### config.mk
export PLATFORM = ihp-sg13g2
export DESIGN_NAME = key_debouncer_flat
export DESIGN_NICKNAME = d
export VERILOG_FILES = /design/src/rtl/key_debouncer_if.sv /design/src/rtl/key_debouncer.sv /design/src/flat_wrapper.sv
export SDC_FILE = /design/constraint.sdc
export NUM_CORES = 1
export LEC_CHECK = 0
export BUFFER_PORTS_ARGS = -buffer_cell sg13g2_buf_1
export CORE_ASPECT_RATIO = 0.7
export CORE_MARGIN = 22
export CORE_UTILIZATION = 31
export DETAILED_ROUTE_END_ITERATION = 8
export HOLD_SLACK_MARGIN = 0.15
export PLACE_DENSITY = 0.45
export RECOVER_POWER = 50
export SLEW_MARGIN = 0
export SYNTH_ARGS = -nofsm -noshare
export SYNTH_HDL_FRONTEND = slang
export SYNTH_SLANG_ARGS = --single-unit
### constraint.sdc
create_clock -name clk -period 2.7 [get_ports clk]
set_clock_uncertainty 0.2 [all_clocks]
set_input_delay 0.135 -clock clk [delete_from_list [all_inputs] [get_ports clk]]
set_output_delay 0.135 -clock clk [all_outputs]
set_load 0.01 [all_outputs]
### src/rtl/key_debouncer_if.sv
// Key channel bundle: raw button pins in, conditioned level and event pulses out.
// The debouncer takes the slave side; whoever drives the pins takes the master side.
interface key_debouncer_if #(
    parameter int unsigned N_KEYS = 2
);
    logic [N_KEYS-1:0] key_raw;
    logic [N_KEYS-1:0] key_level;
    logic [N_KEYS-1:0] key_press;
    logic [N_KEYS-1:0] key_release;
    logic [N_KEYS-1:0] key_hold;

    modport master (
        output key_raw,
        input  key_level,
        input  key_press,
        input  key_release,
        input  key_hold
    );

    modport slave (
        input  key_raw,
        output key_level,
        output key_press,
        output key_release,
        output key_hold
    );
endinterface

### src/rtl/key_debouncer.sv
// Per-key synchroniser, stable-sample debounce FSM and long-hold timer.
// Every output is a flop; channels share nothing but the clock and reset.
module key_debouncer #(
    parameter int unsigned N_KEYS      = 2,
    parameter int unsigned DEBOUNCE    = 20,
    parameter int unsigned HOLD_CYCLES = 1000,
    parameter bit          ACTIVE_LOW  = 1'b1
) (
    input logic            clk,
    input logic            rst,
    key_debouncer_if.slave kif
);

    localparam int unsigned CntW  = $clog2(DEBOUNCE + 1);
    localparam int unsigned HoldW = $clog2(HOLD_CYCLES + 1);

    localparam logic [CntW-1:0]  CntLast   = CntW'(DEBOUNCE - 1);
    localparam logic [CntW-1:0]  CntOne    = CntW'(1);
    localparam logic [HoldW-1:0] HoldSat   = HoldW'(HOLD_CYCLES);
    localparam logic [HoldW-1:0] HoldFire  = HoldW'(HOLD_CYCLES - 2);
    localparam logic [HoldW-1:0] HoldOne   = HoldW'(1);

    typedef enum logic [1:0] {
        StUp,
        StWaitDown,
        StDown,
        StWaitUp
    } state_e;

    for (genvar i = 0; i < N_KEYS; i++) begin : g_chan
        logic pin_pressed;
        logic s;

        logic sync1_q, sync1_d;
        logic sync2_q, sync2_d;

        state_e           state_q, state_d;
        logic [CntW-1:0]  cnt_q, cnt_d;
        logic [HoldW-1:0] hold_cnt_q, hold_cnt_d;

        logic level_q, level_d;
        logic press_q, press_d;
        logic release_q, release_d;
        logic hold_q, hold_d;

        // Normalise polarity before the synchroniser so reset (0) is always "released".
        assign pin_pressed = kif.key_raw[i] ^ ACTIVE_LOW;
        assign s           = sync2_q;

        always_comb begin
            sync1_d    = pin_pressed;
            sync2_d    = sync1_q;
            state_d    = state_q;
            cnt_d      = cnt_q;
            hold_cnt_d = hold_cnt_q;
            press_d    = 1'b0;
            release_d  = 1'b0;
            hold_d     = 1'b0;

            unique case (state_q)
                StUp: begin
                    if (s) begin
                        state_d = StWaitDown;
                        cnt_d   = CntOne;
                    end else begin
                        cnt_d = '0;
                    end
                end
                StWaitDown: begin
                    if (!s) begin
                        state_d = StUp;
                        cnt_d   = '0;
                    end else if (cnt_q == CntLast) begin
                        state_d    = StDown;
                        hold_cnt_d = '0;
                        press_d    = 1'b1;
                    end else begin
                        cnt_d = cnt_q + CntOne;
                    end
                end
                StDown: begin
                    if (!s) begin
                        state_d = StWaitUp;
                        cnt_d   = CntOne;
                    end
                end
                StWaitUp: begin
                    if (s) begin
                        state_d = StDown;
                        cnt_d   = '0;
                    end else if (cnt_q == CntLast) begin
                        state_d   = StUp;
                        release_d = 1'b1;
                    end else begin
                        cnt_d = cnt_q + CntOne;
                    end
                end
                default: begin
                    state_d = StUp;
                    cnt_d   = '0;
                end
            endcase

            // Hold time runs through release bounces; never fires on the release edge itself.
            if ((state_q == StDown || state_q == StWaitUp) && state_d != StUp) begin
                if (hold_cnt_q != HoldSat) begin
                    hold_cnt_d = hold_cnt_q + HoldOne;
                end
                if (hold_cnt_q == HoldFire) begin
                    hold_d = 1'b1;
                end
            end

            level_d = (state_d == StDown) || (state_d == StWaitUp);
        end

        always_ff @(posedge clk) begin
            if (rst) begin
                sync1_q    <= 1'b0;
                sync2_q    <= 1'b0;
                state_q    <= StUp;
                cnt_q      <= '0;
                hold_cnt_q <= '0;
                level_q    <= 1'b0;
                press_q    <= 1'b0;
                release_q  <= 1'b0;
                hold_q     <= 1'b0;
            end else begin
                sync1_q    <= sync1_d;
                sync2_q    <= sync2_d;
                state_q    <= state_d;
                cnt_q      <= cnt_d;
                hold_cnt_q <= hold_cnt_d;
                level_q    <= level_d;
                press_q    <= press_d;
                release_q  <= release_d;
                hold_q     <= hold_d;
            end
        end

        assign kif.key_level[i]   = level_q;
        assign kif.key_press[i]   = press_q;
        assign kif.key_release[i] = release_q;
        assign kif.key_hold[i]    = hold_q;
    end

endmodule

### src/flat_wrapper.sv
// flat-port wrapper written by rule: the top's interface ports become plain ports
module key_debouncer_flat 
#(
    parameter int unsigned N_KEYS      = 2,
    parameter int unsigned DEBOUNCE    = 20,
    parameter int unsigned HOLD_CYCLES = 1000,
    parameter bit          ACTIVE_LOW  = 1'b1
)
  (clk, rst, kif_key_raw, kif_key_level, kif_key_press, kif_key_release, kif_key_hold);
  key_debouncer_if #(.N_KEYS(N_KEYS)) kif_i ();
  input logic clk;
  input logic rst;
  input wire logic [$bits(kif_i.key_raw)-1:0] kif_key_raw;
  output wire logic [$bits(kif_i.key_level)-1:0] kif_key_level;
  output wire logic [$bits(kif_i.key_press)-1:0] kif_key_press;
  output wire logic [$bits(kif_i.key_release)-1:0] kif_key_release;
  output wire logic [$bits(kif_i.key_hold)-1:0] kif_key_hold;
  assign kif_i.key_raw = kif_key_raw;
  assign kif_key_level = kif_i.key_level;
  assign kif_key_press = kif_i.key_press;
  assign kif_key_release = kif_i.key_release;
  assign kif_key_hold = kif_i.key_hold;
  key_debouncer #(.N_KEYS(N_KEYS), .DEBOUNCE(DEBOUNCE), .HOLD_CYCLES(HOLD_CYCLES), .ACTIVE_LOW(ACTIVE_LOW)) u_core (.clk(clk), .rst(rst), .kif(kif_i));
endmodule
Yosys cells after proc, flatten, opt, wreduce, memory -nomap -nowiden. Cells that the tools add are included.

Flip-flop bits (word level): 46. Output and inout bits: 8.

Multiplexer cells: 40. Bitwise operators: 10. $add $sub $neg: 4. Reduce and logical (&&, ||, !) cells: 16. Equality and inequality tests: 18.

Operator list (number): 10-bit 2-to-1 mux (10); 5-bit 2-to-1 mux (8); 5-bit one-hot mux with 4 select lines (2); 2-bit 2-to-1 mux (12); 10-bit by 1-bit adder with 10-bit output (second input constant) (2); 10-bit == test (second input constant) (2); 10-bit inequality test (second input constant) (2); 2-bit == test (second input constant) (8); 2-bit one-hot mux with 4 select lines (2); 3-bit OR reduction (4); 5-bit by 1-bit adder with 5-bit output (second input constant) (2); 5-bit == test (second input constant) (2); 1-bit NOT (10); 1-bit 2-to-1 mux (6); 2-bit by 1-bit == test with 1-bit output (second input constant) (2); 2-bit logical NOT (2); 1-bit logical OR (4); 2-bit inequality test (second input constant) (2); 2-bit nonzero test (2); 2-bit OR reduction (2); 1-bit logical AND (2).

Logic depth before layout (Yosys ltp). Gate-level depths: netlist (run 1).

Depth in word-level cells: 8. Gate-level depth with buffers: 7. Gate-level depth less buffers: 5.

Worst setup path after synthesis (run 1). Ideal clock, no wire load.

Kind: register -> register. From: reg u_core.g_chan[1].cnt_q[0]. To: reg u_core.g_chan[1].hold_cnt_q[9]. Setup slack: 1.370 ns. Path buffers: 2. Data required time: 2.363 ns. Stages on the path, launching flop included: 8. Period minus slack after synthesis: 1.330 ns. Data arrival time: 0.993 ns. Setup time: 0.137 ns. Path through: dfrbpq_1 -> and2_2 -> buf_8 -> and4_1 -> mux2_2 -> buf_8 -> o21ai_1 -> a221oi_1.

Word-level cells in the longest chain between the ends: 7. Elaborated cells between the ends (all ways): 13. Those cells by class: eq/ne: 1; mux: 10; reduce/logical: 2.

Ends and longest elaborated chain: from (decl) (RTL line key_debouncer.sv:38) `logic [CntW-1:0] cnt_q, cnt_d;`; from (signal assigned) (RTL line key_debouncer.sv:132) `cnt_q <= cnt_d;`; 5-bit == test (*) (RTL line key_debouncer.sv:73, key_debouncer.sv:91); 2-bit 2-to-1 mux, on equally long branches (RTL line key_debouncer.sv:91, key_debouncer.sv:73); 2-bit 2-to-1 mux, on equally long branches (RTL line key_debouncer.sv:88, key_debouncer.sv:70); 2-bit one-hot mux with 4 select lines (RTL line key_debouncer.sv:60) `unique case (state_q)`; 2-bit nonzero test (RTL line key_debouncer.sv:105) `if ((state_q == StDown || state_q == StWaitUp) && state_d != StUp) begin`; 1-bit logical AND (RTL line key_debouncer.sv:105); 10-bit 2-to-1 mux (*) (RTL line key_debouncer.sv:105); to (signal assigned) (RTL line key_debouncer.sv:133) `hold_cnt_q <= hold_cnt_d;`; to (decl) (RTL line key_debouncer.sv:39) `logic [HoldW-1:0] hold_cnt_q, hold_cnt_d;`.

Every way passes the cells marked *; elsewhere a longest branch is shown, timed or not. A chain may end at the register's enable or synchronous reset.

Worst setup path after layout (run 1).
From: reg u_core.g_chan[1].cnt_q[2]. To: reg u_core.g_chan[1].hold_cnt_q[4].

Same word-level chain as after synthesis.

==> results of run 1 <==
## repair_timing
action / in CTS / in global routing
hold buffers: 16 / 0
setup buffers: 0 / 0
hold endpoints to repair: 26 / 0
## how the worst min path moves through the flow
stage / from / end / slack (ns) / cells after the start
5_1_grt: u_core.g_chan[0].hold_cnt_q[9] / u_core.g_chan[0].hold_cnt_q[9] / 0.17 / 2
2_1_floorplan: kif_key_raw[0] / u_core.g_chan[0].sync1_q / -0.01 / 1
6_report: u_core.g_chan[0].hold_cnt_q[9] / u_core.g_chan[0].hold_cnt_q[9] / 0.15 / 2
3_5_place_dp: kif_key_raw[0] / u_core.g_chan[0].sync1_q / 0.05 / 2
3_3_place_gp: kif_key_raw[0] / u_core.g_chan[0].sync1_q / 0.05 / 2
4_1_cts: u_core.g_chan[0].cnt_q[1] / u_core.g_chan[0].cnt_q[1] / 0.15 / 2
## cells by family after synthesis
group	after synthesis	share of synthesized area (%)
AO/OA/AOI/OAI	66	14.0
XOR/XNOR	2	0.627
buffers and inverters	35	5.68
flip-flops	44	46.6
multiplexers	4	1.61
other	1	0.157
AND/OR/NAND/NOR	158	31.4
## synth_stat cells (3+ instances only)
cell	number	area (um2)
dfrbpq_1	44	2160
nand2_1	30	218
o21ai_1	30	272
nor2_1	27	196
a21oi_1	24	218
buf_1	16	116
nor3_1	16	145
inv_1	15	81.6
nand3_1	13	118
and2_1	11	99.8
nand4_1	10	109
nor2b_1	9	81.6
nand2b_1	7	63.5
nand3b_1	7	88.9
and4_1	6	87.1
or2_1	6	54.4
a221oi_1	5	72.6
nor4_1	5	54.4
a21o_1	4	50.8
a22oi_1	3	32.5
and3_1	3	38.1
mux2_1	3	54.4
or3_1	3	38.1
## per-layer routing
layer	share of wire, %	vias up	wire [um]
Metal5	0	-	0
Metal2	49	971	4040
Metal1	-	1212	-
Metal4	0.61	0	50
Metal3	51	18	4170
## stage by stage
stage | utilization, % | instances | total power [mW]
final | 37.6 | 382 | 1.35
after global routing | 37.6 | 382 | 1.40
after CTS | 37.7 | 382 | 1.37
after detailed placement | 34.2 | 353 | 0.917
after global placement | 34.2 | 353 | 0.918
after floorplan | - | 353 | 0.911
## power groups by stage
stage	Combinational (mW)	Sequential, mW	Clock [mW]
final	0.0263	0.889	0.438
after detailed placement	0.0201	0.897	0
after CTS	0.0261	0.888	0.453
after floorplan	0.0144	0.897	0
after global routing	0.0304	0.888	0.478
after global placement	0.0203	0.897	0
## cell type report
cell class | count | area (um2)
fill | 949 | 8940
multi-input combinational | 230 | 2200
sequential | 44 | 2160
timing repair buffer | 36 | 406
tie | 44 | 319
clock buffer | 9 | 212
inverter | 15 | 81.6
clock inverter | 4 | 21.8
## registers in the layout, summed over array words and instances, names as in the netlist
signal                    count
u_core.g_chan.cnt_q          10
u_core.g_chan.level_q         1
u_core.g_chan.s               2
u_core.g_chan.hold_cnt_q     20
u_core.g_chan.press_q         2
u_core.g_chan.sync1_q         2
u_core.g_chan.release_q       2
u_core.g_chan.state_q         3
u_core.g_chan.hold_q          2
## worst max-delay path: stages, from the launching register on
cell	delay, ns
dfrbpq_1	0.22
nor2_1	0.21
and4_1	0.24
mux2_2	0.21
buf_1	0.16
o21ai_1	0.12
a21oi_1	0.07
==> metrics.csv, run 1 <==
metric;value;unit
final cycle utilization of the critical path;57.9;%
Critical R2R Capture;u_core.g_chan[1].hold_cnt_q[4];
Port Buffers;11;
router iterations before antenna repair;4;
sw power;0.207;mW
vias per cell;5.76;
DRC;0;
startpoint types;flop;
CORE AREA;14300;um2
clock insertion delay at the later pin of the skew report;0.18;ns
Final WS setup;1.14;ns
Lkg Pwr;574;nW
total grt overflow;0;
CTS HTree Levels;3;
launch point of the worst reg-to-reg path;u_core.g_chan[1].cnt_q[2];
CP endpoint;u_core.g_chan[1].hold_cnt_q[4];
Die Wd;190;um
Sw Ratio;15.3;%
number of max-fanout violations in the final report;0;
setup tns final;0;ns
worst-margin pin slew;0.282;ns
Slew headroom;88.7;%
power density of the placed cells;251;nW/um2
Synth cell types;31;
number of global-route vias before repair;2293;
Well Taps;0;
combinational share of power;1.9;%
Max-Cap Viols;0;
detailed placement HPWL;5900;um
Nets;384;
WS Path Type;flop to flop;
cts bufs inserted;9;
worst hold-check path type;flop to flop;
CP startpoint;u_core.g_chan[1].cnt_q[2];
Worst Reg-to-Reg Cells;6;
critical path capture point type;flop;
cells after synthesis;310;
pins over their slew limit;0;
worst slack, placed;1.22;ns
drt wl/cell;21.6;um
Metal3 Use GR;7.70;%
fin crit period;1.56;ns
Seq/Total Area, Yosys;46.6;%
DR vias;2201;
Post-DP Area;4900;um2
Final Cell Area;5400;um2
Synth Warn #;1;
global-route wire length before repair;13800;um
Register-to-Register Setup Slack;1.14;ns
most frequent cells in the layout;dfrbpq_1 (44), tiehi (44), nand2_1 (30), o21ai_1 (30), nor2_1 (28);
area grow syn2layout;16.6;%
WP data required;2.55;ns
Total Routing Usage GR;4.30;%
status;complete, no violations;
Sink Count;44;
CTS tree;done;
RSZ-0062 raised after global routing;false;
Final ANT Viol Nets;0;
# setup viols final;0;
largest net degree at the start of global routing;9;
Cell Rows;26;
Initial Util;32.3;%
First DRT Iteration DRCs;125;
Int Power;1.15;mW
CTS root buf;buf_8;
register share of total power;65.7;%
Fin. Hold Viols;0;
critical path arrival;1.42;ns
Max IR drop VDD;1.89;mV
synthesized flop and latch total;44;
number of gates resized after cts;0;
power share of the clock group;32.4;%
final weighted congestion in routability-driven placement;0.480;
die height;146;um
initial antenna violation count;0;
clock slew at reported path FFs;0.03;ns
crit path max fanout;8;
Metal2 usage;9.69;%
share of cells above drive strength 1;3.14;%
# IOs;12;
GRT busiest layer;Metal2;
Synth Flop Type;dfrbpq_1;
clock tree buffer depth;2;
GR Util Metal4;0;%
Mean Syn Cell Area;14.9;um2
WL final;8260;um
Max Fclk;0.639;GHz
Synth Cell Area;4630;um2
worst hold margin;0.149;ns
diode count;0;
die area;27800;um2
Power figures use the tool's default switching activity.
==> run 2, diff against run 1 <==
==> constraint.sdc (replaced) <==
create_clock -name clk -period 1.5 [get_ports clk]
set_clock_uncertainty 0.2 [all_clocks]
set_input_delay 0.075 -clock clk [delete_from_list [all_inputs] [get_ports clk]]
set_output_delay 0.075 -clock clk [all_outputs]
set_load 0.01 [all_outputs]
==> run 2 against run 1 <==
Effect of this change: setup slack got worse by 1.0 ns; via count rose by 5.5%; register-to-register slack lost 1.0 ns; clock power rose by 78%; critical path type unchanged; critical path depth did not move; worst hold slack worse by 0.0023 ns.
==> metrics.csv, run 2 (synthesis results as in run 1) <==
metric;value;unit;change
status;complete, no violations;;
crit path max fanout;7;;-1
Sink Count;44;;unchanged
# IOs;12;;unchanged
worst hold-check path type;flop to flop;;
CTS HTree Levels;3;;unchanged
share of cells above drive strength 1;3.26;%;+0.12 points
initial antenna violation count;0;;unchanged
Cell Rows;26;;unchanged
DRC;0;;unchanged
Fill cells;944;;-0.53%
Metal3 Wirelength;4370;um;+4.6%
wl on Metal2;4050;um;+0.32%
CTS root buf;buf_8;;
startpoint types;flop;;
fin crit period;1.40;ns;-0.167 ns
global-route wire length before repair;13900;um;+0.99%
setup tns final;0;ns;unchanged
Max Fclk;0.716;GHz;+12%
Slew headroom;90.5;%;+1.8 points
die height;146;um;unchanged
Top Layer Used;Metal4;;
clock tree buffer depth;2;;unchanged
number of gates resized after cts;0;;unchanged
Well Taps;0;;unchanged
number of max-fanout violations in the final report;0;;unchanged
vias per cell;5.82;;+0.96%
largest net degree at the start of global routing;9;;unchanged
die area;27800;um2;unchanged
total grt overflow;0;;unchanged
area grow syn2layout;19.1;%;
Die Wd;190;um;unchanged
power density of the placed cells;441;nW/um2;+76%
number of global-route vias before repair;2366;;+3.2%
most frequent cells in the layout;dfrbpq_1 (44), tiehi (44), buf_1 (38), nand2_1 (30), o21ai_1 (30);;
clock insertion delay at the later pin of the skew report;0.18;ns;about the same
Port Buffers;11;;unchanged
Top reg by flops;u_core.g_chan.hold_cnt_q;;
router iterations before antenna repair;4;;unchanged
Fin. Hold Viols;0;;unchanged
Lkg Pwr;565;nW;-1.5%
CORE AREA;14300;um2;unchanged
cts bufs inserted;9;;unchanged
WL final;8500;um;+2.8%
detailed placement HPWL;6190;um;+4.9%
pins over their slew limit;0;;unchanged
RSZ-0062 raised after global routing;false;;
diode count;0;;unchanged
critical path arrival;1.25;ns;-0.17 ns
First DRT Iteration DRCs;123;;-1.6%
Total Routing Usage GR;4.38;%;+0.078 points
WP data required;1.35;ns;-1.20 ns
biggest regs;u_core.g_chan.hold_cnt_q: 20 flops, u_core.g_chan.cnt_q: 10 flops, u_core.g_chan.state_q: 3 flops;;
final weighted congestion in routability-driven placement;0.479;;-0.23%
DR WL Metal4;77;um;+54%
Max-Cap Viols;0;;unchanged
WS Path Type;flop to flop;;
Nets;401;;+4.4%
worst hold margin;0.147;ns;-0.00227 ns
flip-flop count of the largest register after layout;20;;unchanged
Final ANT Viol Nets;0;;unchanged
critical path capture point type;flop;;
Initial Util;32.3;%;unchanged
worst-margin pin slew;0.237;ns;-0.0454 ns
CTS tree;done;;
clock slew at reported path FFs;0.03;ns;about the same
DR vias;2321;;+5.5%
final cycle utilization of the critical path;93.2;%;+35 points
drt wl/cell;21.3;um;-1.5%
Max IR drop VDD;6.32;mV;+230%
# setup viols final;0;;unchanged
[run 2: cell count changes in the layout (fill, tap and decap cells not counted), sizes merged]
cell	change
buf	+18
dlygate4sd3	-1
[run 2: layer usage]
layer | global-route usage [%] | vias up
Metal1 | - | 1248
Metal2 | 9.51 | 1042
Metal3 | 8.11 | 31
Metal4 | 0 | 0
Metal5 | 0 | -
[run 2: area by class of cell]
type | instances | area [um2] | share of cell area (%)
clock buffers | 9 | 212 | 3.85
clock inverters | 4 | 21.8 | 0.395
inverters | 15 | 81.6 | 1.48
multi-input cells | 230 | 2200 | 39.9
flip-flops and latches | 44 | 2160 | 39.1
tie cells | 44 | 319 | 5.79
repair buffers | 53 | 521 | 9.44
[run 2: final timing paths]
path | from | endpoint | slack, ns | cells after the start
setup / recovery | u_core.g_chan[1].cnt_q[2] | u_core.g_chan[1].hold_cnt_q[1] | 0.10 | 6
hold / removal | u_core.g_chan[1].hold_cnt_q[2] | u_core.g_chan[1].hold_q | 0.15 | 2
setup reg to reg | u_core.g_chan[1].cnt_q[2] | u_core.g_chan[1].hold_cnt_q[1] | 0.10 | 6
hold reg to reg | u_core.g_chan[1].hold_cnt_q[2] | u_core.g_chan[1].hold_q | 0.15 | 2
[run 2: report_power, final]
group          internal (mW)  switching [mW]
Sequential              1.60         0.00431
Combinational         0.0179          0.0315
Clock                  0.449           0.330
[run 2: per-stage QoR]
step	power, mW	std cells	cell area (um2)	setup slack (ns)	util (%)
floorplan	1.64	353	4940	0.170	-
global placement	1.65	371	5030	0.131	35.1
detailed placement	1.65	371	5030	0.111	35.1
CTS	2.46	399	5510	0.104	38.4
global route	2.51	399	5510	0.00754	38.4
finish	2.43	399	5510	0.103	38.4
[run 2: critical path, cell delays in order (launching register included)]
cell	delay, ns
dfrbpq_1	0.22
nor2_2	0.14
and4_1	0.22
mux2_2	0.24
buf_1	0.12
a22oi_1	0.09
nor2_1	0.04
[run 2: what timing repair did]
| item | 4_1_cts | 5_1_grt |
|---|---|---|
| hold endpoints to repair | 21 | 0 |
| hold buffers | 15 | 0 |
| setup buffers | 0 | 0 |
| setup endpoints to repair | 0 | 0 |
==> run 3, diff against run 2 <==
--- a/config.mk
+++ b/config.mk
@@ -11,7 +11,7 @@
 export CORE_UTILIZATION = 31
 export DETAILED_ROUTE_END_ITERATION = 8
 export HOLD_SLACK_MARGIN = 0.15
-export PLACE_DENSITY = 0.45
+export PLACE_DENSITY_LB_ADDON = 0.3
 export RECOVER_POWER = 50
 export SLEW_MARGIN = 0
 export SYNTH_ARGS = -nofsm -noshare
==> run 3 against run 2 <==
Effect of this change: setup slack worse by 0.017 ns; clock-buffer cell count unchanged; sequential share of layout area grew 0.18 points; largest cell class unchanged; largest power group unchanged.
==> metrics.csv, run 3 (synthesis results as in run 1) <==
metric;value;unit;change
flip-flop count of the largest register after layout;20;;unchanged
critical path depth in cells;6;;unchanged
Sink Count;44;;unchanged
Total Routing Usage GR;4.06;%;-0.32 points
CP startpoint;u_core.g_chan[1].cnt_q[2];;
critical path arrival;1.27;ns;+0.02 ns
crit path max fanout;8;;+1
setup tns final;0;ns;unchanged
vias per cell;5.74;;-1.3%
Nets;397;;-1.0%
die height;146;um;unchanged
fin cells;395;;-1.0%
final cycle utilization of the critical path;94.3;%;+1.1 points
detailed placement HPWL;5900;um;-4.7%
drt wl/cell;20.6;um;-3.1%
Well Taps;0;;unchanged
worst-margin pin slew;0.309;ns;+0.0718 ns
Max IR drop VDD;2.71;mV;-57%
number of max-fanout violations in the final report;0;;unchanged
First DRT Iteration DRCs;127;;+3.3%
# IOs;12;;unchanged
crit path max-delay cell type;mux2_2;;
initial antenna violation count;0;;unchanged
worst hold-check path type;flop to flop;;
Slew headroom;87.7;%;-2.9 points
critical path capture point type;flop;;
global-route wire length before repair;13300;um;-4.8%
# setup viols final;0;;unchanged
Cell Rows;26;;unchanged
total grt overflow;0;;unchanged
cts bufs inserted;9;;unchanged
Fin. Hold Viols;0;;unchanged
worst slack, placed;0.0913;ns;-0.0196 ns
CP delay by family, top;simple AND/OR/NAND/NOR gates;;
largest net degree at the start of global routing;9;;unchanged
status;complete, no violations;;
clock insertion delay at the later pin of the skew report;0.17;ns;about the same
Max Fclk;0.707;GHz;-1.2%
CTS HTree Levels;3;;unchanged
router iterations before antenna repair;4;;unchanged
Fill cells;942;;-0.21%
CTS root buf;buf_8;;
most frequent cells in the layout;dfrbpq_1 (44), tiehi (44), buf_1 (34), nand2_1 (30), o21ai_1 (30);;
share of cells above drive strength 1;3.54;%;+0.29 points
Top reg by flops;u_core.g_chan.hold_cnt_q;;
WP data required;1.35;ns;about the same
Critical R2R Capture;u_core.g_chan[1].hold_cnt_q[5];;
fin crit period;1.41;ns;+0.0165 ns
WS Path Type;flop to flop;;
CTS tree;done;;
Die Wd;190;um;unchanged
Port Buffers;11;;unchanged
Final ANT Viol Nets;0;;unchanged
CORE AREA;14300;um2;unchanged
die area;27800;um2;unchanged
clock tree buffer depth;2;;unchanged
biggest regs;u_core.g_chan.hold_cnt_q: 20 flops, u_core.g_chan.cnt_q: 10 flops, u_core.g_chan.state_q: 3 flops;;
Max-Cap Viols;0;;unchanged
startpoint types;flop;;
WL final;8150;um;-4.1%
area grow syn2layout;18.6;%;
diode count;0;;unchanged
power density of the placed cells;437;nW/um2;-0.77%
DR vias;2267;;-2.3%
worst hold margin;0.148;ns;+0.000790 ns
pins over their slew limit;0;;unchanged
number of global-route vias before repair;2307;;-2.5%
Critical Path, Cell by Cell;nor2_2 > and4_1 > mux2_2 > buf_1 > a22oi_1 > o21ai_1;;
dpl cells;363;;-2.2%
Lkg Pwr;569;nW;+0.71%
Worst Path Buf+Inv;1;;unchanged
Final WS setup;0.0861;ns;-0.0165 ns
DRC;0;;unchanged
Initial Util;32.3;%;unchanged
launch point of the worst reg-to-reg path;u_core.g_chan[1].cnt_q[2];;
clock slew at reported path FFs;0.03;ns;about the same
final weighted congestion in routability-driven placement;0.482;;+0.63%
CP endpoint;u_core.g_chan[1].hold_cnt_q[5];;
Worst Reg-to-Reg Cells;6;;unchanged
Register-to-Register Setup Slack;0.09;ns;-0.02 ns
Largest stage delay, worst path;0.25;ns;about the same
==> run 3: metal layers <==
layer   up-vias  track usage, %  wire (um)
Metal1     1239               -          -
Metal5        -               0          0
Metal3       34            7.24       3920
Metal2      994            9.19       4080
Metal4        0               0        146
==> run 3: power by group <==
group / internal (mW) / switching [mW]
Sequential: 1.60 / 0.00434
Combinational: 0.0147 / 0.0300
Clock: 0.449 / 0.305
Total: 2.06 / 0.339
==> run 3: stage by stage <==
step,util [%],power (mW),cell area (um2)
after global routing,38.3,2.47,5490
after CTS,38.0,2.43,5460
after global placement,34.7,1.65,4980
after detailed placement,34.7,1.65,4980
after floorplan,-,1.64,4940
final,38.3,2.40,5490
==> run 3: cell type report <==
cell class	instances	area, um2	share of cell area (%)
Tie cell	44	319	5.82
Sequential cell	44	2160	39.3
Clock inverter	4	21.8	0.397
Multi-Input combinational cell	230	2210	40.2
Inverter	15	81.6	1.49
Timing Repair Buffer	49	492	8.96
Clock buffer	9	212	3.87
==> run 3: how the worst min path moves through the flow <==
stage	start	endpoint	slack, ns	cells after the start
2_1_floorplan	kif_key_raw[0]	u_core.g_chan[0].sync1_q	-0.07	1
4_1_cts	u_core.g_chan[0].hold_cnt_q[7]	u_core.g_chan[0].hold_cnt_q[7]	0.15	2
5_1_grt	kif_key_raw[0]	u_core.g_chan[0].sync1_q	0.16	3
3_5_place_dp	kif_key_raw[1]	u_core.g_chan[1].sync1_q	-0.01	2
6_report	u_core.g_chan[0].hold_cnt_q[7]	u_core.g_chan[0].hold_cnt_q[7]	0.15	2
3_3_place_gp	kif_key_raw[0]	u_core.g_chan[0].sync1_q	-0.01	2
==> run 3: worst reg2reg max path: stages (launching register included) <==
cell      delay (ns)
dfrbpq_1        0.22
nor2_2          0.13
and4_1          0.22
mux2_2          0.25
buf_1           0.11
a22oi_1         0.10
o21ai_1         0.07
==> run 3: timing repair <==
| action | in CTS | in global routing |
|---|---|---|
| gates resized for setup | 0 | 1 |
| setup endpoints to repair | 0 | 4 |
| setup buffers | 0 | 4 |
| hold endpoints to repair | 32 | 0 |
| hold buffers | 15 | 0 |
